This run uses the ASAP7 PDK with modified .lib files. The gates' delay, capacitance and power values were changed, so the results differ from those of the original ASAP7. The other PDK files (.lef, .gds, wire RC) are unchanged.

`src/rtl/fetch_stage.sv`:
```
// rtl/fetch_stage.sv - F/D producer: owns the PC, issues imem reads, handles stall/flush
// Define FETCH_PREFETCH_EN to prefetch the next instruction into a one-entry buffer while held.
module fetch_stage #(
  parameter logic [31:0] RESET_PC = 32'h0000_0000,
  parameter logic [31:0] PC_STEP  = 32'd1,
  parameter logic [31:0] NOP_INSN = 32'h0000_0000
) (
  input  logic        clock,
  input  logic        reset,
  input  logic        stall,
  input  logic        redirect_valid,
  input  logic [31:0] redirect_pc,
  output logic        imem_req,
  output logic [31:0] imem_addr,
  input  logic        imem_ready,
  input  logic [31:0] imem_data,
  output logic [31:0] fd_programCount,
  output logic [31:0] fd_IR,
  output logic        fd_we
);
  typedef enum logic [1:0] {S_RST, S_FETCH, S_HOLD, S_DRAIN} state_t;

  state_t      r_state;
  logic [31:0] r_pc;
  logic [31:0] r_hold_ir;
  logic [31:0] r_hold_pc;
  logic [31:0] r_drain_addr;
  logic        w_pf_hit;
  logic        w_flush;

`ifdef FETCH_PREFETCH_EN
  logic        r_pf_valid;
  logic [31:0] r_pf_ir;
  logic [31:0] r_pf_pc;
  assign w_pf_hit = r_pf_valid && (r_state == S_FETCH);
`else
  assign w_pf_hit = 1'b0;
`endif

  assign w_flush = redirect_valid && (r_state != S_RST);

  always_comb begin
    imem_req  = 1'b0;
    imem_addr = '0;
    case (r_state)
      S_FETCH: begin
        imem_req  = !w_pf_hit;
        imem_addr = r_pc;
      end
      S_HOLD: begin
`ifdef FETCH_PREFETCH_EN
        imem_req  = !r_pf_valid;
        imem_addr = r_pc;
`endif
      end
      // Drain keeps presenting the abandoned address until imem completes it.
      S_DRAIN: begin
        imem_req  = 1'b1;
        imem_addr = r_drain_addr;
      end
      default: begin
      end
    endcase
  end

  always_comb begin
    fd_we           = 1'b0;
    fd_IR           = '0;
    fd_programCount = '0;
    if (w_flush) begin
      fd_we = 1'b1;
      fd_IR = NOP_INSN;
    end else if (!stall) begin
      case (r_state)
        S_FETCH: begin
`ifdef FETCH_PREFETCH_EN
          if (w_pf_hit) begin
            fd_we           = 1'b1;
            fd_IR           = r_pf_ir;
            fd_programCount = r_pf_pc + PC_STEP;
          end else
`endif
          if (imem_ready) begin
            fd_we           = 1'b1;
            fd_IR           = imem_data;
            fd_programCount = r_pc + PC_STEP;
          end
        end
        S_HOLD: begin
          fd_we           = 1'b1;
          fd_IR           = r_hold_ir;
          fd_programCount = r_hold_pc + PC_STEP;
        end
        default: begin
        end
      endcase
    end
  end

  always_ff @(posedge clock or posedge reset) begin
    if (reset) begin
      r_state      <= S_RST;
      r_pc         <= RESET_PC;
      r_hold_ir    <= '0;
      r_hold_pc    <= '0;
      r_drain_addr <= '0;
`ifdef FETCH_PREFETCH_EN
      r_pf_valid   <= 1'b0;
      r_pf_ir      <= '0;
      r_pf_pc      <= '0;
`endif
    end else if (w_flush) begin
      r_pc      <= redirect_pc;
      r_hold_ir <= '0;
      r_hold_pc <= '0;
`ifdef FETCH_PREFETCH_EN
      r_pf_valid <= 1'b0;
`endif
      // A request still in flight must complete before the new target is issued.
      if (imem_req && !imem_ready) begin
        r_drain_addr <= imem_addr;
        r_state      <= S_DRAIN;
      end else begin
        r_state <= S_FETCH;
      end
    end else begin
      case (r_state)
        S_RST: r_state <= S_FETCH;
        S_FETCH: begin
`ifdef FETCH_PREFETCH_EN
          if (w_pf_hit) begin
            r_pf_valid <= 1'b0;
            if (stall) begin
              r_hold_ir <= r_pf_ir;
              r_hold_pc <= r_pf_pc;
              r_state   <= S_HOLD;
            end
          end else
`endif
          if (imem_ready) begin
            r_pc <= r_pc + PC_STEP;
            if (stall) begin
              r_hold_ir <= imem_data;
              r_hold_pc <= r_pc;
              r_state   <= S_HOLD;
            end
          end
        end
        S_HOLD: begin
`ifdef FETCH_PREFETCH_EN
          if (imem_req && imem_ready) begin
            r_pf_ir    <= imem_data;
            r_pf_pc    <= r_pc;
            r_pf_valid <= 1'b1;
            r_pc       <= r_pc + PC_STEP;
          end
`endif
          if (!stall) r_state <= S_FETCH;
        end
        S_DRAIN: if (imem_ready) r_state <= S_FETCH;
        default: r_state <= S_RST;
      endcase
    end
  end
endmodule

```
`config.mk`:
```
export PLATFORM = asap7
export DESIGN_NAME = fetch_stage
export DESIGN_NICKNAME = d
export VERILOG_FILES = /design/src/rtl/fetch_stage.sv
export SDC_FILE = /design/constraint.sdc
export NUM_CORES = 1
export LEC_CHECK = 0
export ABC_AREA = 1
export BC_NLDM_LIB_FILES = /design/modified/asap7sc7p5t_AO_RVT_FF_nldm_211120.lib /design/modified/asap7sc7p5t_INVBUF_RVT_FF_nldm_220122.lib /design/modified/asap7sc7p5t_OA_RVT_FF_nldm_211120.lib /design/modified/asap7sc7p5t_SIMPLE_RVT_FF_nldm_211120.lib /design/modified/asap7sc7p5t_SEQ_RVT_FF_nldm_220123.lib
export CAP_MARGIN = 40
export CORE_ASPECT_RATIO = 1.5
export CORE_MARGIN = 0.75
export CORE_UTILIZATION = 50
export CORNER = BC
export CTS_BUF_LIST = BUFx16f_ASAP7_75t_R
export DETAILED_ROUTE_END_ITERATION = 10
export DONT_BUFFER_PORTS = 1
export PLACE_DENSITY = 0.68
export REMOVE_ABC_BUFFERS = 1
export SYNTH_ARGS = -nofsm -noshare
export SYNTH_HDL_FRONTEND = slang
export SYNTH_SLANG_ARGS = --single-unit
```
`constraint.sdc`:
```
# times in ps, capacitances in fF
create_clock -name clock -period 419 [get_ports clock]
set_clock_uncertainty 20 [all_clocks]
set_input_delay 104.75 -clock clock [delete_from_list [all_inputs] [get_ports clock]]
set_output_delay 104.75 -clock clock [all_outputs]
set_load 2 [all_outputs]
```
`asap7_excerpts/config.mk`:
```
# From asap7/config.mk (excerpt)
# The design's config.mk overrides what is set with ?=.
export DONT_USE_CELLS          = *x1p*_ASAP7* *xp*_ASAP7*
export DONT_USE_CELLS          += SDF* ICG*
export IO_PLACER_H             ?= M4
export IO_PLACER_V             ?= M5
export PLACE_DENSITY ?= 0.60
export MIN_ROUTING_LAYER       ?= M2
export MIN_CLK_ROUTING_LAYER   ?= M4
export MAX_ROUTING_LAYER       ?= M7
```
`asap7_excerpts/tech.lef`:
```
# From asap7/lef/asap7_tech_1x_201209.lef (excerpt)
LAYER M2
  TYPE ROUTING ;
  DIRECTION HORIZONTAL ;
  WIDTH 0.018 ;
  PITCH 0.045 0.036 ;
END M2
LAYER M3
  TYPE ROUTING ;
  DIRECTION VERTICAL ;
  PITCH 0.036 ;
  WIDTH 0.018 ;
END M3
LAYER M4
  TYPE ROUTING ;
  DIRECTION HORIZONTAL ;
  PITCH 0.048 ;
  WIDTH 0.024 ;
END M4
LAYER M5
  TYPE ROUTING ;
  DIRECTION VERTICAL ;
  PITCH 0.048 ;
  WIDTH 0.024 ;
END M5
LAYER M6
  TYPE ROUTING ;
  DIRECTION HORIZONTAL ;
  PITCH 0.064 ;
  WIDTH 0.032 ;
END M6
LAYER M7
  TYPE ROUTING ;
  DIRECTION VERTICAL ;
  PITCH 0.064 ;
  WIDTH 0.032 ;
  TYPE ROUTING ;
  DIRECTION VERTICAL ;
END M7
# From asap7/lef/asap7sc7p5t_28_R_1x_220121a.lef (excerpt)
SITE asap7sc7p5t
  CLASS CORE ;
  SIZE 0.054 BY 0.270 ;
END asap7sc7p5t
```
`asap7_excerpts/setRC.tcl`:
```
# From asap7/setRC.tcl (excerpt)
# kohm/um and fF/um, for estimates until the routed wires are extracted.
set_layer_rc -layer M2 -resistance 4.62311E-02 -capacitance 1.84542E-01
set_layer_rc -layer M3 -resistance 3.63251E-02 -capacitance 1.53955E-01
set_layer_rc -layer M4 -resistance 2.03083E-02 -capacitance 1.89434E-01
set_layer_rc -layer M5 -resistance 1.93005E-02 -capacitance 1.71593E-01
set_layer_rc -layer M6 -resistance 1.18619E-02 -capacitance 1.76146E-01
set_layer_rc -layer M7 -resistance 1.25311E-02 -capacitance 1.47030E-01
set_wire_rc -signal -resistance 3.23151E-02 -capacitance 1.73323E-01
set_wire_rc -clock -resistance 5.13971E-02 -capacitance 1.44549E-01
```
`asap7_excerpts/modified/cells.lib`:
```
/* Modified .lib (not the original ASAP7 values) */
/* An excerpt, not the whole library; the values are the modified ones that the flow read. It holds,
   for a selection of cell families, the type with the most total area after synthesis of the first
   run. Some cells of the worst setup path after layout of the first run are included. Delay tables
   are given for some arcs of that path, cut to the rows and columns near its slews and loads. Where
   several tables fit an arc's edges, the slowest sets its delay; tables that set no delay on this
   path are left out. The other tables are samples, cut to their first index points. Units and
   nominal conditions, the same in each file, are given once. Everything else is left out. */
/* /design/modified/asap7sc7p5t_AO_RVT_FF_nldm_211120.lib (modified) */
library (asap7sc7p5t_AO_RVT_FF_nldm_211120) {
  delay_model : table_lookup;
  capacitive_load_unit (1,ff);
  leakage_power_unit : "1pW";
  time_unit : "1ps";
  voltage_unit : "1V";
  nom_voltage : 0.77;
  lu_table_template (delay_template_7x7_x1) {
    variable_1 : input_net_transition;
    variable_2 : total_output_net_capacitance;
  }
  cell (AO22x1_ASAP7_75t_R) {
    area : 0.13122;
    leakage_power () {
      value : 40.9702;
    }
    pin (Y) {
      direction : output;
      function : "(A1 * A2) + (B1 * B2)";
      timing () {
        related_pin : "A1";
        timing_sense : positive_unate;
        timing_type : combinational;
        cell_rise (delay_template_7x7_x1) {
          index_1 ("5, 10");
          index_2 ("0.72, 1.44");
          values ( \
            "18.3147, 21.2433", \
            "19.4495, 22.3743" \
          );
        }
      }
    }
    pin (A1) {
      direction : input;
      capacitance : 0.402667;
    }
    pin (A2) {
      direction : input;
      capacitance : 0.43756;
    }
    pin (B1) {
      direction : input;
      capacitance : 0.426301;
    }
    pin (B2) {
      direction : input;
      capacitance : 0.452145;
    }
  }
}
/* /design/modified/asap7sc7p5t_INVBUF_RVT_FF_nldm_220122.lib (modified) */
library (asap7sc7p5t_INVBUF_RVT_FF_nldm_211120) {
  lu_table_template (delay_template_7x7_x1) {
    variable_1 : input_net_transition;
    variable_2 : total_output_net_capacitance;
  }
  cell (BUFx2_ASAP7_75t_R) {
    area : 0.0729;
    leakage_power () {
      value : 62.6246;
    }
    pin (Y) {
      direction : output;
      function : "A";
    }
    pin (A) {
      direction : input;
      capacitance : 0.536649;
    }
  }
  cell (BUFx3_ASAP7_75t_R) {
    area : 0.08748;
    pin (Y) {
      direction : output;
      function : "A";
      timing () {
        related_pin : "A";
        timing_sense : positive_unate;
        timing_type : combinational;
        cell_fall (delay_template_7x7_x1) {
          index_1 ("80, 160, 320");
          index_2 ("5.76, 11.52");
          values ( \
            "28.2037, 32.5228", \
            "36.2462, 40.8024", \
            "47.8759, 52.8001" \
          );
        }
      }
    }
    pin (A) {
      direction : input;
      capacitance : 0.644967;
    }
  }
  cell (INVx1_ASAP7_75t_R) {
    area : 0.04374;
    leakage_power () {
      value : 13.0465;
    }
    pin (Y) {
      direction : output;
      function : "!A";
    }
    pin (A) {
      direction : input;
      capacitance : 0.615344;
    }
  }
  cell (INVx3_ASAP7_75t_R) {
    area : 0.0729;
    pin (Y) {
      direction : output;
      function : "!A";
      timing () {
        related_pin : "A";
        timing_sense : negative_unate;
        timing_type : combinational;
        cell_fall (delay_template_7x7_x1) {
          index_1 ("10, 20, 40, 80");
          index_2 ("1.44, 2.88, 5.76, 11.52, 23.04, 46.08");
          values ( \
            "3.80889, 5.04937, 7.01917, 10.4793, 17.4871, 31.4459", \
            "4.72578, 6.42488, 9.02413, 13.0355, 20.0086, 33.8664", \
            "5.86357, 8.09375, 11.593, 16.9384, 25.101, 38.8041", \
            "7.14616, 10.1214, 14.8069, 21.9549, 32.6965, 49.0042" \
          );
        }
      }
    }
    pin (A) {
      direction : input;
      capacitance : 1.7635;
    }
  }
}
/* /design/modified/asap7sc7p5t_OA_RVT_FF_nldm_211120.lib (modified) */
library (asap7sc7p5t_OA_RVT_FF_nldm_211120) {
  lu_table_template (delay_template_7x7_x1) {
    variable_1 : input_net_transition;
    variable_2 : total_output_net_capacitance;
  }
  power_lut_template (power_template_7x7_x1) {
    variable_1 : input_transition_time;
    variable_2 : total_output_net_capacitance;
  }
  cell (OAI21x1_ASAP7_75t_R) {
    area : 0.11664;
    leakage_power () {
      value : 59.5235;
    }
    pin (Y) {
      direction : output;
      function : "(!A1 * !A2) + (!B)";
      timing () {
        related_pin : "B";
        timing_sense : negative_unate;
        timing_type : combinational;
        when : "(!A1 * A2)";
        cell_rise (delay_template_7x7_x1) {
          index_1 ("5, 10, 20");
          index_2 ("0.72, 1.44");
          values ( \
            "3.43163, 4.21355", \
            "4.38547, 5.3789", \
            "5.707, 7.05823" \
          );
        }
      }
      internal_power () {
        related_pin : "B";
        when : "(!A1 * A2)";
        rise_power (power_template_7x7_x1) {
          index_1 ("5, 10, 20");
          index_2 ("0.72, 1.44");
          values ( \
            "0.815962, 0.83174", \
            "0.79706, 0.80658", \
            "0.797286, 0.804511" \
          );
        }
      }
    }
    pin (A1) {
      direction : input;
      capacitance : 1.0905;
    }
    pin (A2) {
      direction : input;
      capacitance : 0.94945;
    }
    pin (B) {
      direction : input;
      capacitance : 1.21342;
    }
  }
}
/* /design/modified/asap7sc7p5t_SIMPLE_RVT_FF_nldm_211120.lib (modified) */
library (asap7sc7p5t_SIMPLE_RVT_FF_nldm_250407) {
  lu_table_template (delay_template_7x7) {
    variable_1 : input_net_transition;
    variable_2 : total_output_net_capacitance;
  }
  power_lut_template (power_template_7x7) {
    variable_1 : input_transition_time;
    variable_2 : total_output_net_capacitance;
  }
  cell (AND2x2_ASAP7_75t_R) {
    area : 0.08748;
    cell_leakage_power : 31.9863;
    leakage_power () {
      value : 31.9863;
    }
    pin (Y) {
      direction : output;
      function : "(A * B)";
      timing () {
        related_pin : "A";
        timing_sense : positive_unate;
        timing_type : combinational;
        cell_rise (delay_template_7x7) {
          index_1 ("5, 10, 20");
          index_2 ("1.44, 2.88");
          values ( \
            "16.2724, 19.0587", \
            "17.3585, 20.1422", \
            "19.2969, 22.0953" \
          );
        }
      }
    }
    pin (A) {
      direction : input;
      capacitance : 0.599459;
    }
    pin (B) {
      direction : input;
      capacitance : 0.611632;
    }
  }
  cell (NAND2x1_ASAP7_75t_R) {
    area : 0.08748;
    cell_leakage_power : 27.7487;
    leakage_power () {
      value : 27.7487;
    }
    pin (Y) {
      direction : output;
      function : "(!A) + (!B)";
      internal_power () {
        related_pin : "B";
        rise_power (power_template_7x7) {
          index_1 ("5, 10");
          index_2 ("0.72, 1.44, 2.88");
          values ( \
            "0.429927, 0.470049, 0.50676", \
            "0.392119, 0.426929, 0.467418" \
          );
        }
      }
    }
    pin (A) {
      direction : input;
      capacitance : 0.992662;
    }
    pin (B) {
      direction : input;
      capacitance : 0.994106;
    }
  }
  cell (NAND2x2_ASAP7_75t_R) {
    area : 0.1458;
    pin (Y) {
      direction : output;
      function : "(!A) + (!B)";
      timing () {
        related_pin : "B";
        timing_sense : negative_unate;
        timing_type : combinational;
        cell_rise (delay_template_7x7) {
          index_1 ("10, 20, 40");
          index_2 ("1.44, 2.88, 5.76, 11.52");
          values ( \
            "5.30839, 6.72807, 9.41451, 14.6313", \
            "6.8141, 8.68642, 11.6701, 16.9041", \
            "9.02537, 11.459, 15.3754, 21.51" \
          );
        }
      }
    }
    pin (A) {
      direction : input;
      capacitance : 1.93116;
    }
    pin (B) {
      direction : input;
      capacitance : 2.04402;
    }
  }
  cell (NOR2x1_ASAP7_75t_R) {
    area : 0.08748;
    cell_leakage_power : 27.5237;
    leakage_power () {
      value : 27.5237;
    }
    pin (Y) {
      direction : output;
      function : "(!A * !B)";
      timing () {
        related_pin : "A";
        timing_sense : negative_unate;
        timing_type : combinational;
        cell_rise (delay_template_7x7) {
          index_1 ("5, 10, 20");
          index_2 ("0.72, 1.44");
          values ( \
            "6.79579, 8.68784", \
            "8.01646, 9.9689", \
            "9.58907, 11.9169" \
          );
        }
      }
    }
    pin (A) {
      direction : input;
      capacitance : 1.11123;
    }
    pin (B) {
      direction : input;
      capacitance : 1.12627;
    }
  }
  cell (OR4x1_ASAP7_75t_R) {
    area : 0.10206;
    cell_leakage_power : 37.5596;
    leakage_power () {
      value : 37.5596;
    }
    pin (Y) {
      direction : output;
      function : "(A) + (B) + (C) + (D)";
      timing () {
        related_pin : "A";
        timing_sense : positive_unate;
        timing_type : combinational;
        cell_rise (delay_template_7x7) {
          index_1 ("5, 10, 20");
          index_2 ("0.72, 1.44, 2.88");
          values ( \
            "7.65252, 9.23256, 12.1958", \
            "8.74593, 10.3279, 13.2998", \
            "10.2532, 11.8666, 14.8639" \
          );
        }
      }
    }
    pin (A) {
      direction : input;
      capacitance : 0.558391;
    }
    pin (B) {
      direction : input;
      capacitance : 0.521598;
    }
    pin (C) {
      direction : input;
      capacitance : 0.520484;
    }
    pin (D) {
      direction : input;
      capacitance : 0.535877;
    }
  }
  cell (TIEHIx1_ASAP7_75t_R) {
    area : 0.04374;
    cell_leakage_power : 0.397829;
    leakage_power () {
      value : 0.397829;
    }
    pin (H) {
      direction : output;
      function : "1";
    }
  }
  cell (XOR2x2_ASAP7_75t_R) {
    area : 0.16038;
    cell_leakage_power : 70.974;
    leakage_power () {
      value : 70.974;
    }
    pin (Y) {
      direction : output;
      function : "(A * !B) + (!A * B)";
      timing () {
        related_pin : "A";
        timing_sense : non_unate;
        timing_type : combinational;
        cell_rise (delay_template_7x7) {
          index_1 ("5, 10, 20");
          index_2 ("1.44, 2.88, 5.76");
          values ( \
            "28.3998, 31.5782, 36.9889", \
            "30.2038, 33.3873, 38.7968", \
            "33.3412, 36.5274, 41.9403" \
          );
        }
      }
    }
    pin (A) {
      direction : input;
      capacitance : 1.0257;
    }
    pin (B) {
      direction : input;
      capacitance : 1.11419;
    }
  }
}
/* /design/modified/asap7sc7p5t_SEQ_RVT_FF_nldm_220123.lib (modified) */
library (asap7sc7p5t_SEQ_RVT_FF_nldm_220123) {
  lu_table_template (delay_template_7x7) {
    variable_1 : input_net_transition;
    variable_2 : total_output_net_capacitance;
  }
  power_lut_template (passive_power_template_7x1) {
    variable_1 : input_transition_time;
  }
  cell (DFFASRHQNx1_ASAP7_75t_R) {
    area : 0.37908;
    leakage_power () {
      value : 74.3617;
    }
    pin (QN) {
      direction : output;
      function : "IQN";
      timing () {
        related_pin : "CLK";
        timing_sense : non_unate;
        timing_type : rising_edge;
        cell_rise (delay_template_7x7) {
          index_1 ("5, 10");
          index_2 ("5.76, 11.52");
          values ( \
            "52.6244, 68.0996", \
            "54.0588, 69.5688" \
          );
        }
      }
    }
    pin (CLK) {
      direction : input;
      capacitance : 0.417616;
      internal_power () {
        when : "(!D * !RESETN * !SETN * !QN)";
        rise_power (passive_power_template_7x1) {
          index_1 ("5, 10");
          values ( \
            "0.384675, 0.379109" \
          );
        }
      }
    }
    pin (D) {
      direction : input;
      capacitance : 0.517446;
    }
    pin (RESETN) {
      direction : input;
      capacitance : 0.666414;
    }
    pin (SETN) {
      direction : input;
      capacitance : 0.966502;
    }
    ff (IQN,IQNN) {
      clear : "!SETN";
      clocked_on : "CLK";
      next_state : "!D";
      preset : "!RESETN";
    }
  }
}
```
Results with the modified .lib:
---- Use of the excerpt's cells after synthesis of the first run ----
instances and area
  cell              count  total area (µm²)
  DFFASRHQNx1       130    49.280
  NAND2x1           276    24.144
  OAI21x1           160    18.662
  INVx1             238    10.410
  AO22x1            63     8.267
  NOR2x1            71     6.211
  BUFx2             41     2.989
  AND2x2            33     2.887
  BUFx3             17     1.487
  NAND2x2           4      0.583
  OR4x1             3      0.306
  INVx3             3      0.219
  XOR2x2            1      0.160
  TIEHIx1           1      0.044
  other types (13)  164    19.975
  total             1,205  145.625

---- Slew, load and delay along the final worst setup path of the first run ----
With extracted wires. A load is pins plus wire; the timer also models wire resistance, so a delay can differ from the table's value at that load.
launch
  path kind ............................... register -> output
  clock arrival at the launching flip-flop .. 41.1 ps
arcs
  cell         arc      transitions  input wire delay (ps)  slew at the input (ps)  fanout  load (fF)  arc delay (ps)  arrival at the output (ps)
  DFFASRHQNx1  CLK->QN  rise->rise   0.0                    8.4                     6       7.46       57.9            98.9
  INVx3        A->Y     rise->fall   0.8                    51.9                    2       4.23       10.3            110.0
  NAND2x2      B->Y     fall->rise   0.3                    14.4                    3       3.78       8.3             118.6
  INVx3        A->Y     rise->fall   0.3                    15.2                    35      24.49      16.5            135.4
  NAND2x2      B->Y     fall->rise   2.1                    38.2                    3       3.51       12.0            149.5
  INVx3        A->Y     rise->fall   0.2                    14.1                    33      43.00      17.1            166.8
  BUFx3        A->Y     fall->fall   27.5                   102.3                   7       9.25       32.8            227.1
  OAI21x1      B->Y     fall->rise   0.3                    18.8                    1       0.74       5.6             233.0
  INVx1        A->Y     rise->fall   0.1                    10.2                    1       1.07       5.4             238.4
  NAND2x1      B->Y     fall->rise   0.1                    6.4                     2       3.20       8.7             247.2
  OAI21x1      B->Y     rise->fall   0.8                    17.0                    1       1.09       7.6             255.7
  NAND2x1      B->Y     fall->rise   0.1                    9.0                     1       0.74       5.0             260.8
  INVx1        A->Y     rise->fall   0.1                    13.9                    1       2.49       8.7             269.7
end of the path
  data arrival time ....................... 270.1 ps
  required time ........................... 294.2 ps
  setup slack ............................. 24.1 ps

Results with the modified .lib:
==> run_results.csv, run 1 <==
group,metric,value,unit
drt,vias,10154,
drt,maxUsedRoutingLayer,"M5",
synthesis,synth_top_area_share,33.8,%
final_layout,multi_input_area,79.9,sq um
cts,path_clk_slew,8,ps
synthesis,synthesis.area,146,sq um
synthesis,syn-instance-count,1205,
sta,setup_slack,24.1,ps
job,maxCapViolCount,0,
global_route,grt_max_degree,67,
placed_design,io_buffers,0,
sta,final_max_slew_viol_count,0,
drt,dr.pass1.iters,4,
global_route,grt_pass1_vias,9416,
critical_path,critical_path_required,294,ps
sta,worstMarginPinSlew,141,ps
cts,clk_path_buf_depth,2,
drt,ant_nets,0,
critical_path,critPathArrivalTime,270,ps
die,core_area,289,sq um
die,die_x,15.4,um
synthesis,yosysUniqueCellTypes,27,
cts,cts.repair.resized,0,
drt,wirelength,3.34,mm
sta,setup_tns,0,ps
sta,period_share,94.2,%
placed_design,dp_slack,73.0,ps
sta,setup_violations,0,
cts,cts_buffers,17,
final_layout,nets,1370,
die,num_rows,77,
final_layout,fillCellCount,1660,
synthesis,synth_seq_cells,130,
hold_path,min_path_type,"flop to flop",
sta,relSlewSlack,56.1,%
synthesis,seq_area_frac_synth,33.8,%
drt,dr.first_iter.drc_count,153,
cts,clock_latency,41,ps
drt,drt-m2-wl,1.13,mm
sta,fmax,2.53,GHz
cts,cts_tree,"done",
synthesis,synth_warnings,1,
cts,cts_setup_buffers,0,
sta,layout_min_cycle_time,395,ps
final_layout,drive_gt1_share,11.9,%
sta,hold_violations,0,
drt,via_per_inst,6.92,
critical_path,worstPathMaxFanout,35,
global_route,grt_pass1_wl,5.12,mm
critical_path,path_class,"flop to primary output",
final_layout,area_growth,9.13,%
drt,route.m4.wl,274,um
die,dieArea,346,sq um
critical_path,start_kind,"flop",
pwr,power_density,16400,mW/mm^2
drt,wl_m3,1.82,mm
placed_design,dpl.hpwl,2.56,mm
pwr,total_leakage_power,36.1,nW
global_route,grtUsageTotal,11.8,%
drt,post_drt_wl_per_cell,2.28,um
synthesis,netlist.top_cell.by_area,"DFFASRHQNx1",
drt,drc,0,
final_layout,seq_area,49.3,sq um
synthesis,synthTopCellsByArea,"DFFASRHQNx1, NAND2x1, OAI21x1",
die,initial_core_util,50.5,%
global_route,grt-ovfl-total,0,
sta,grt_setup_unrepaired,"no",
cts,cts_root_buf,"BUFx16f",
placed_design,placed_cell_area,152,sq um
die,top_level_ports,167,
final_layout,diodes,0,
pwr,ir_worst_vdd,6.61,mV
synthesis,syn_avg_cell_area,0.121,sq um
placed_design,place.gp.congestion,0.595,
die,die_h,22.4,um
cts,h-tree-depth,4,
final_layout,stdcell_area,159,sq um
run_status,status,"complete, no violations",
cts,cts_hold_buf,0,
cts,cts_sinks,130,
critical_path,endpoint_kind,"primary output",
-- worst max-delay path: stages (launching register included) --
cell and delay [ps]:
DFFASRHQNx1 58, INVx3 10, NAND2x2 8, INVx3 16, NAND2x2 12, INVx3 17, BUFx3 33, OAI21x1 6
INVx1 5, NAND2x1 9, OAI21x1 8, NAND2x1 5, INVx1 9
-- kinds of logic (layout without fill, tap and decap cells) --
| kind of cell | Yosys count | after routing | synth area share (%) |
|---|---|---|---|
| flops | 130 | 130 | 33.8 |
| simple gates | 425 | 425 | 27.3 |
| xor+xnor | 1 | 1 | 0.110 |
| compound gates | 339 | 339 | 27.4 |
| other cells | 1 | 130 | 0.0300 |
| buf+inv | 309 | 289 | 11.3 |
-- synthesized netlist by cell type (all sizes together) --
| library cell | number |
|---|---|
| OAI21 | 160 |
| NAND2 | 280 |
| INV | 243 |
| DFFASRHQN | 130 |
| OAI22 | 32 |
| AND2 | 33 |
| OR3 | 1 |
| OR4 | 3 |
| NAND3 | 30 |
| BUF | 66 |
| AO22 | 63 |
| OA21 | 66 |
| NOR2 | 73 |
| OR2 | 3 |
| TIEHI | 1 |
| AO21 | 16 |
| XOR2 | 1 |
| AO32 | 2 |
| AND3 | 2 |
-- area by class of cell --
type,count,share of cell area [%]
multi-input combinational,765,50.3
sequential,130,31.0
inverter,243,6.78
clock buffer,18,3.63
tie,130,3.58
tap,154,2.83
timing repair buffer,14,1.36
clock inverter,14,0.541
-- layer usage --
layer	global-route usage (%)	vias to the layer above
M1	-	3855
M2	22.9	5705
M3	26.6	494
M4	4.03	100
M5	3.84	0
M6	0	0
M7	0	-
-- through the flow --
| step | std cells | hold slack, ps | utilization (%) | power [W] |
|---|---|---|---|---|
| finish | 1468 | 14.7 | 55.1 | 0.00261 |
| global route | 1468 | 15.2 | 55.1 | 0.00269 |
| CTS | 1468 | 14.7 | 55.1 | 0.00262 |
| detailed placement | 1436 | 14.7 | 52.8 | 0.00192 |
| global placement | 1434 | 14.4 | 52.6 | 0.00192 |
| floorplan | 1268 | 13.6 | - | 0.00183 |
-- cells in the final DEF (no fill, tap or decap), drive strengths merged, types with 30 or more instances in the layout --
cell type and count:
NAND2 280, INV 257, OAI21 160, DFFASRHQN 130, TIEHI 130, NOR2 73
OA21 66, AO22 63, AND2 33, OAI22 32, BUF 32, NAND3 30
-- flip-flops by register name, summed over array words and instances, names as in the netlist --
register / cells
r_drain_addr: 32
r_state: 2
r_hold_ir: 32
r_hold_pc: 32
r_pc: 32
-- power by group --
part | total (W) | switching [W] | internal (W)
logic | 0.00108 | 0.000509 | 0.000574
registers | 0.000840 | 0.000153 | 0.000687
clock network | 0.000691 | 0.000206 | 0.000484
total | 0.00261 | 0.000868 | 0.00175
-- worst paths after layout --
kind,from,endpoint,slack [ps],cells after the start
setup / recovery,r_state[0],fd_programCount[24],24,12
hold / removal,r_hold_ir[29],r_hold_ir[29],15,1
setup reg to reg,r_state[0],r_pc[24],140,7
hold reg to reg,r_hold_ir[29],r_hold_ir[29],15,1
max in group asynchronous,reset,r_hold_pc[31],271,2
min in group asynchronous,reset,r_hold_ir[5],48,1
Note: power is estimated with default switching activity, not from simulation.
==> run 2, diff against run 1 <==
CELL_PAD_IN_SITES_DETAIL_PLACEMENT = 1   (was not set)
CELL_PAD_IN_SITES_GLOBAL_PLACEMENT = 2   (was not set)
CORE_UTILIZATION = 44   (was 50)
PLACE_DENSITY = not set   (was 0.68)
PLACE_DENSITY_LB_ADDON = 0.1   (was not set)
Results with the modified .lib:
==> run_results.csv, run 2 (synthesized netlist as in run 1, its figures left out) <==
group,metric,value,unit
critical_path,path_class,"flop to primary output",
sta,grt_setup_unrepaired,"no",
sta,fmax,2.56,GHz
critical_path,start_kind,"flop",
sta,layout_min_cycle_time,391,ps
drt,ant_nets,0,
pwr,power_density,16600,mW/mm^2
final_layout,drive_gt1_share,12.5,%
drt,dr.first_iter.drc_count,123,
drt,post_drt_wl_per_cell,2.51,um
hold_path,min-delay-start,"r_hold_ir[7]",
cts,cts_hold_buf,0,
sta,final_max_slew_viol_count,0,
cts,clk_path_buf_depth,2,
critical_path,critical_path_required,294,ps
final_layout,mostFrequentLayoutCell,"NAND2x1",
hold_path,min_path_type,"flop to flop",
cts,cts_buffers,17,
critical_path,critPathArrivalTime,266,ps
drt,dr.pass1.iters,4,
cts,cts.repair.resized,0,
placed_design,dp_cells,1451,
final_layout,layout_common_cells,"NAND2x1, INVx1, OAI21x1",
cts,cts_sinks,130,
cts,path_clk_slew,9,ps
critical_path,reg2reg_setup_slack,148,ps
hold_path,holdPathStages,1,
final_layout,final_cell_count_no_fill,1484,
run_status,status,"complete, no violations",
die,num_rows,82,
sta,hold_violations,0,
die,die_h,23.8,um
drt,drc,0,
sta,setup_violations,0,
sta,relSlewSlack,48.9,%
global_route,grt_pass1_vias,10213,
critical_path,r2r_start,"r_state[0]",
critical_path,endpoint_kind,"primary output",
die,dieArea,389,sq um
die,initial_core_util,44.5,%
pwr,ir_worst_vdd,5.09,mV
final_layout,fillCellCount,2365,
drt,wirelength,3.72,mm
job,maxCapViolCount,0,
global_route,grt_pass1_wl,5.66,mm
global_route,grtUsageTotal,11.9,%
final_layout,area_growth,9.90,%
cts,cts_tree,"done",
pwr,total_leakage_power,36.6,nW
critical_path,worstPathMaxFanout,35,
die,core_area,328,sq um
hold_path,min_to,"r_hold_ir[7]",
cts,cts_setup_buffers,0,
cts,clock_latency,42,ps
drt,via_per_inst,6.88,
final_layout,nets,1376,
placed_design,placed_cell_area,153,sq um
global_route,grt-ovfl-total,0,
placed_design,place.gp.congestion,0.566,
sta,period_share,93.4,%
die,top_level_ports,167,
pwr,p_total,0.00266,W
final_layout,stdcell_area,160,sq um
final_layout,diodes,0,
sta,worstMarginPinSlew,164,ps
drt,vias,10215,
cts,cts_root_buf,"BUFx16f",
global_route,grt_max_degree,55,
cts,h-tree-depth,4,
die,die_x,16.4,um
placed_design,io_buffers,0,
placed_design,dpl.hpwl,2.83,mm
critical_path,r2r-end,"r_hold_pc[24]",
critical_path,reg2reg_depth,8,
sta,setup_tns,0,ps
[run 2: changes by cell type in the layout (fill, tap and decap cells not counted), sizes merged]
| cell | change |
|---|---|
| BUF | +7 |
| INV | -1 |
[run 2: how the worst max path moves through the flow]
stage,startpoint,to,slack [ps],depth (start not counted)
final,r_state[0],fd_IR[4],28,9
after global routing,r_state[0],fd_IR[20],16,9
after CTS,r_state[0],fd_IR[20],26,9
after detailed placement,imem_ready,fd_IR[20],77,6
after global placement,imem_ready,fd_IR[7],79,6
after floorplan,r_state[0],fd_IR[0],-57,4
[run 2: worst max-delay path, cell delays in order (launching register included)]
cell and delay [ps]:
DFFASRHQNx1 59, INVx3 11, NAND2x2 9, INVx3 16
NAND2x2 13, INVx3 24, BUFx6f 29, NAND2x1 10
OAI21x1 7, AND2x2 21
[run 2: layer usage]
metal / GRT usage (%) / vias to the layer above / part of all wire (%) / wire length (um)
M1: - / 3867 / - / -
M2: 23.2 / 5847 / 35 / 1290
M3: 27.1 / 399 / 55 / 2030
M4: 4.08 / 102 / 7.6 / 284
M5: 3.05 / 0 / 3.1 / 115
M6: 0 / 0 / 0 / 0
M7: 0 / - / 0 / 0
[run 2: power by group]
group / internal [W] / switching, W / total (W)
combinational: 0.000578 / 0.000513 / 0.00109
sequential: 0.000687 / 0.000152 / 0.000838
clock: 0.000513 / 0.000217 / 0.000730
total: 0.00178 / 0.000882 / 0.00266
[run 2: layout make-up]
| cell class | count | area [sq um] | share of cell area, % |
|---|---|---|---|
| clock inverters | 13 | 0.904 | 0.565 |
| repair buffers | 20 | 2.62 | 1.64 |
| inverters | 243 | 10.8 | 6.73 |
| clock buffers | 19 | 6.09 | 3.81 |
| multi-input cells | 765 | 79.9 | 49.9 |
| flip-flops and latches | 130 | 49.3 | 30.8 |
| well taps | 164 | 4.78 | 2.99 |
| tie cells | 130 | 5.69 | 3.55 |
[run 2: through the flow]
stage | util (%) | hold slack [ps] | setup slack [ps]
floorplan | - | 13.6 | -56.6
global placement | 46.5 | 14.4 | 78.8
detailed placement | 46.6 | 14.7 | 76.6
CTS | 48.8 | 14.9 | 26.3
global route | 48.9 | 16.1 | 15.7
finish | 48.9 | 14.7 | 27.8
==> run 3, diff against run 2 <==
CAP_MARGIN = 15   (was 40)
PLACE_DENSITY = 0.93   (was not set)
PLACE_DENSITY_LB_ADDON = not set   (was 0.1)
Results with the modified .lib:
==> run_results.csv, run 3 (synthesized netlist as in run 1, its figures left out) <==
group,metric,value,unit
run_status,status,"complete, no violations",
pwr,power_switching_share,33.6,%
critical_path,worstPathMaxFanout,35,
cts,cts_setup_buffers,0,
drt,via_per_inst,6.99,
drt,ant_nets,0,
die,num_rows,82,
drt,vias,10318,
die,top_level_ports,167,
final_layout,final_cell_count_no_fill,1477,
drt,dr.pass1.iters,4,
cts,h-tree-depth,4,
critical_path,endpoint_kind,"primary output",
placed_design,io_buffers,0,
cts,clk_path_buf_depth,2,
sta,setup_violations,0,
cts,path_clk_slew,8,ps
final_layout,nets,1370,
pwr,intPower,0.00172,W
cts,cts_root_buf,"BUFx16f",
die,core_area,328,sq um
sta,fmax,2.57,GHz
placed_design,dp_slack,71.1,ps
global_route,grtUsageTotal,11.5,%
final_layout,multi_input_area,79.9,sq um
drt,dr.first_iter.drc_count,178,
cts,cts_buffers,17,
final_layout,drive_gt1_share,12.0,%
pwr,clock_power_share,25.8,%
placed_design,dp_cells,1446,
cts,cts_hold_buf,0,
global_route,grt-ovfl-total,0,
final_layout,seq_area,49.3,sq um
final_layout,mostFrequentLayoutCell,"NAND2x1",
sta,setup_slack,29.5,ps
critical_path,crit_start,"r_state[0]",
die,die_x,16.4,um
global_route,grt_pass1_wl,5.51,mm
cts,cts_tree,"done",
sta,period_share,92.9,%
sta,grt_setup_unrepaired,"no",
placed_design,place.gp.congestion,0.584,
final_layout,diodes,0,
global_route,grt_pass1_vias,10082,
hold_path,min_path_type,"flop to flop",
critical_path,path_class,"flop to primary output",
final_layout,fillCellCount,2284,
cts,cts.repair.resized,0,
placed_design,dpl.hpwl,2.74,mm
final_layout,area_growth,8.82,%
pwr,switchingPower,0.000873,W
hold_path,min-delay-start,"r_hold_ir[4]",
global_route,grt_max_degree,93,
job,maxCapViolCount,0,
critical_path,start_kind,"flop",
sta,hold_violations,0,
critical_path,critPathArrivalTime,265,ps
die,die_h,23.8,um
die,dieArea,389,sq um
drt,post_drt_wl_per_cell,2.44,um
pwr,share_comb_of_total_power,41.8,%
cts,clock_latency,43,ps
critical_path,critical_path_required,294,ps
sta,layout_min_cycle_time,389,ps
drt,wirelength,3.60,mm
sta,relSlewSlack,42.0,%
pwr,power_density,16400,mW/mm^2
die,initial_core_util,44.5,%
sta,worstMarginPinSlew,186,ps
final_layout,layout_common_cells,"NAND2x1, INVx1, OAI21x1",
drt,drc,0,
pwr,p_seq_share,32.4,%
pwr,ir_worst_vdd,5.46,mV
cts,cts_sinks,130,
pwr,total_leakage_power,35.5,nW
sta,final_max_slew_viol_count,0,
critical_path,r2r_start,"r_state[0]",
-- run 3: layout make-up --
cell class	count	share of cell area, %
repair buffers	14	1.07
inverters	243	6.80
multi-input cells	765	50.4
tie cells	130	3.59
flip-flops and latches	130	31.1
clock inverters	14	0.570
clock buffers	17	3.44
well taps	164	3.02
-- run 3: worst paths after layout --
path	slack (ps)	to	cells after the start
min in group asynchronous	42	r_hold_ir[27]	1
hold reg to reg	15	r_hold_ir[4]	1
setup reg to reg	151	r_hold_pc[28]	8
setup / recovery	30	fd_IR[25]	9
hold / removal	15	r_hold_ir[4]	1
max in group asynchronous	253	r_pc[27]	2
-- run 3: through the flow --
stage / setup TNS [ps] / total power, W / hold slack [ps] / cell area, sq um / util, %
2_1_floorplan: -5001 / 0.00183 / 13.6 / 146 / -
3_3_place_gp: 0 / 0.00192 / 14.5 / 152 / 46.4
3_5_place_dp: 0 / 0.00193 / 14.6 / 152 / 46.4
4_1_cts: 0 / 0.00261 / 15.1 / 158 / 48.4
5_1_grt: 0 / 0.00268 / 16.1 / 158 / 48.4
6_report: 0 / 0.00259 / 15.1 / 158 / 48.4
-- run 3: power groups by stage --
stage / registers (W) / logic (W) / clock network (W)
3_3_place_gp: 0.000845 / 0.00108 / 0
6_report: 0.000841 / 0.00108 / 0.000670
4_1_cts: 0.000842 / 0.00109 / 0.000675
3_5_place_dp: 0.000847 / 0.00108 / 0
2_1_floorplan: 0.000826 / 0.00100 / 0
5_1_grt: 0.000850 / 0.00113 / 0.000693
-- run 3: routing by layer --
metal  up-vias  wire, um  GRT usage (%)
M1        3854         -              -
M2        5852      1150           21.3
M3         504      2000           26.6
M4         104       308           4.27
M5           2       141           3.46
M6           2         0              0
M7           -         0              0
-- run 3: worst max-delay path, cell delays in order, from the launching register on --
cell	delay, ps
DFFASRHQNx1	58
INVx3	10
NAND2x2	8
INVx3	15
NAND2x2	13
INVx3	26
BUFx6f	29
NAND2x1	13
OAI21x1	7
AND2x2	21
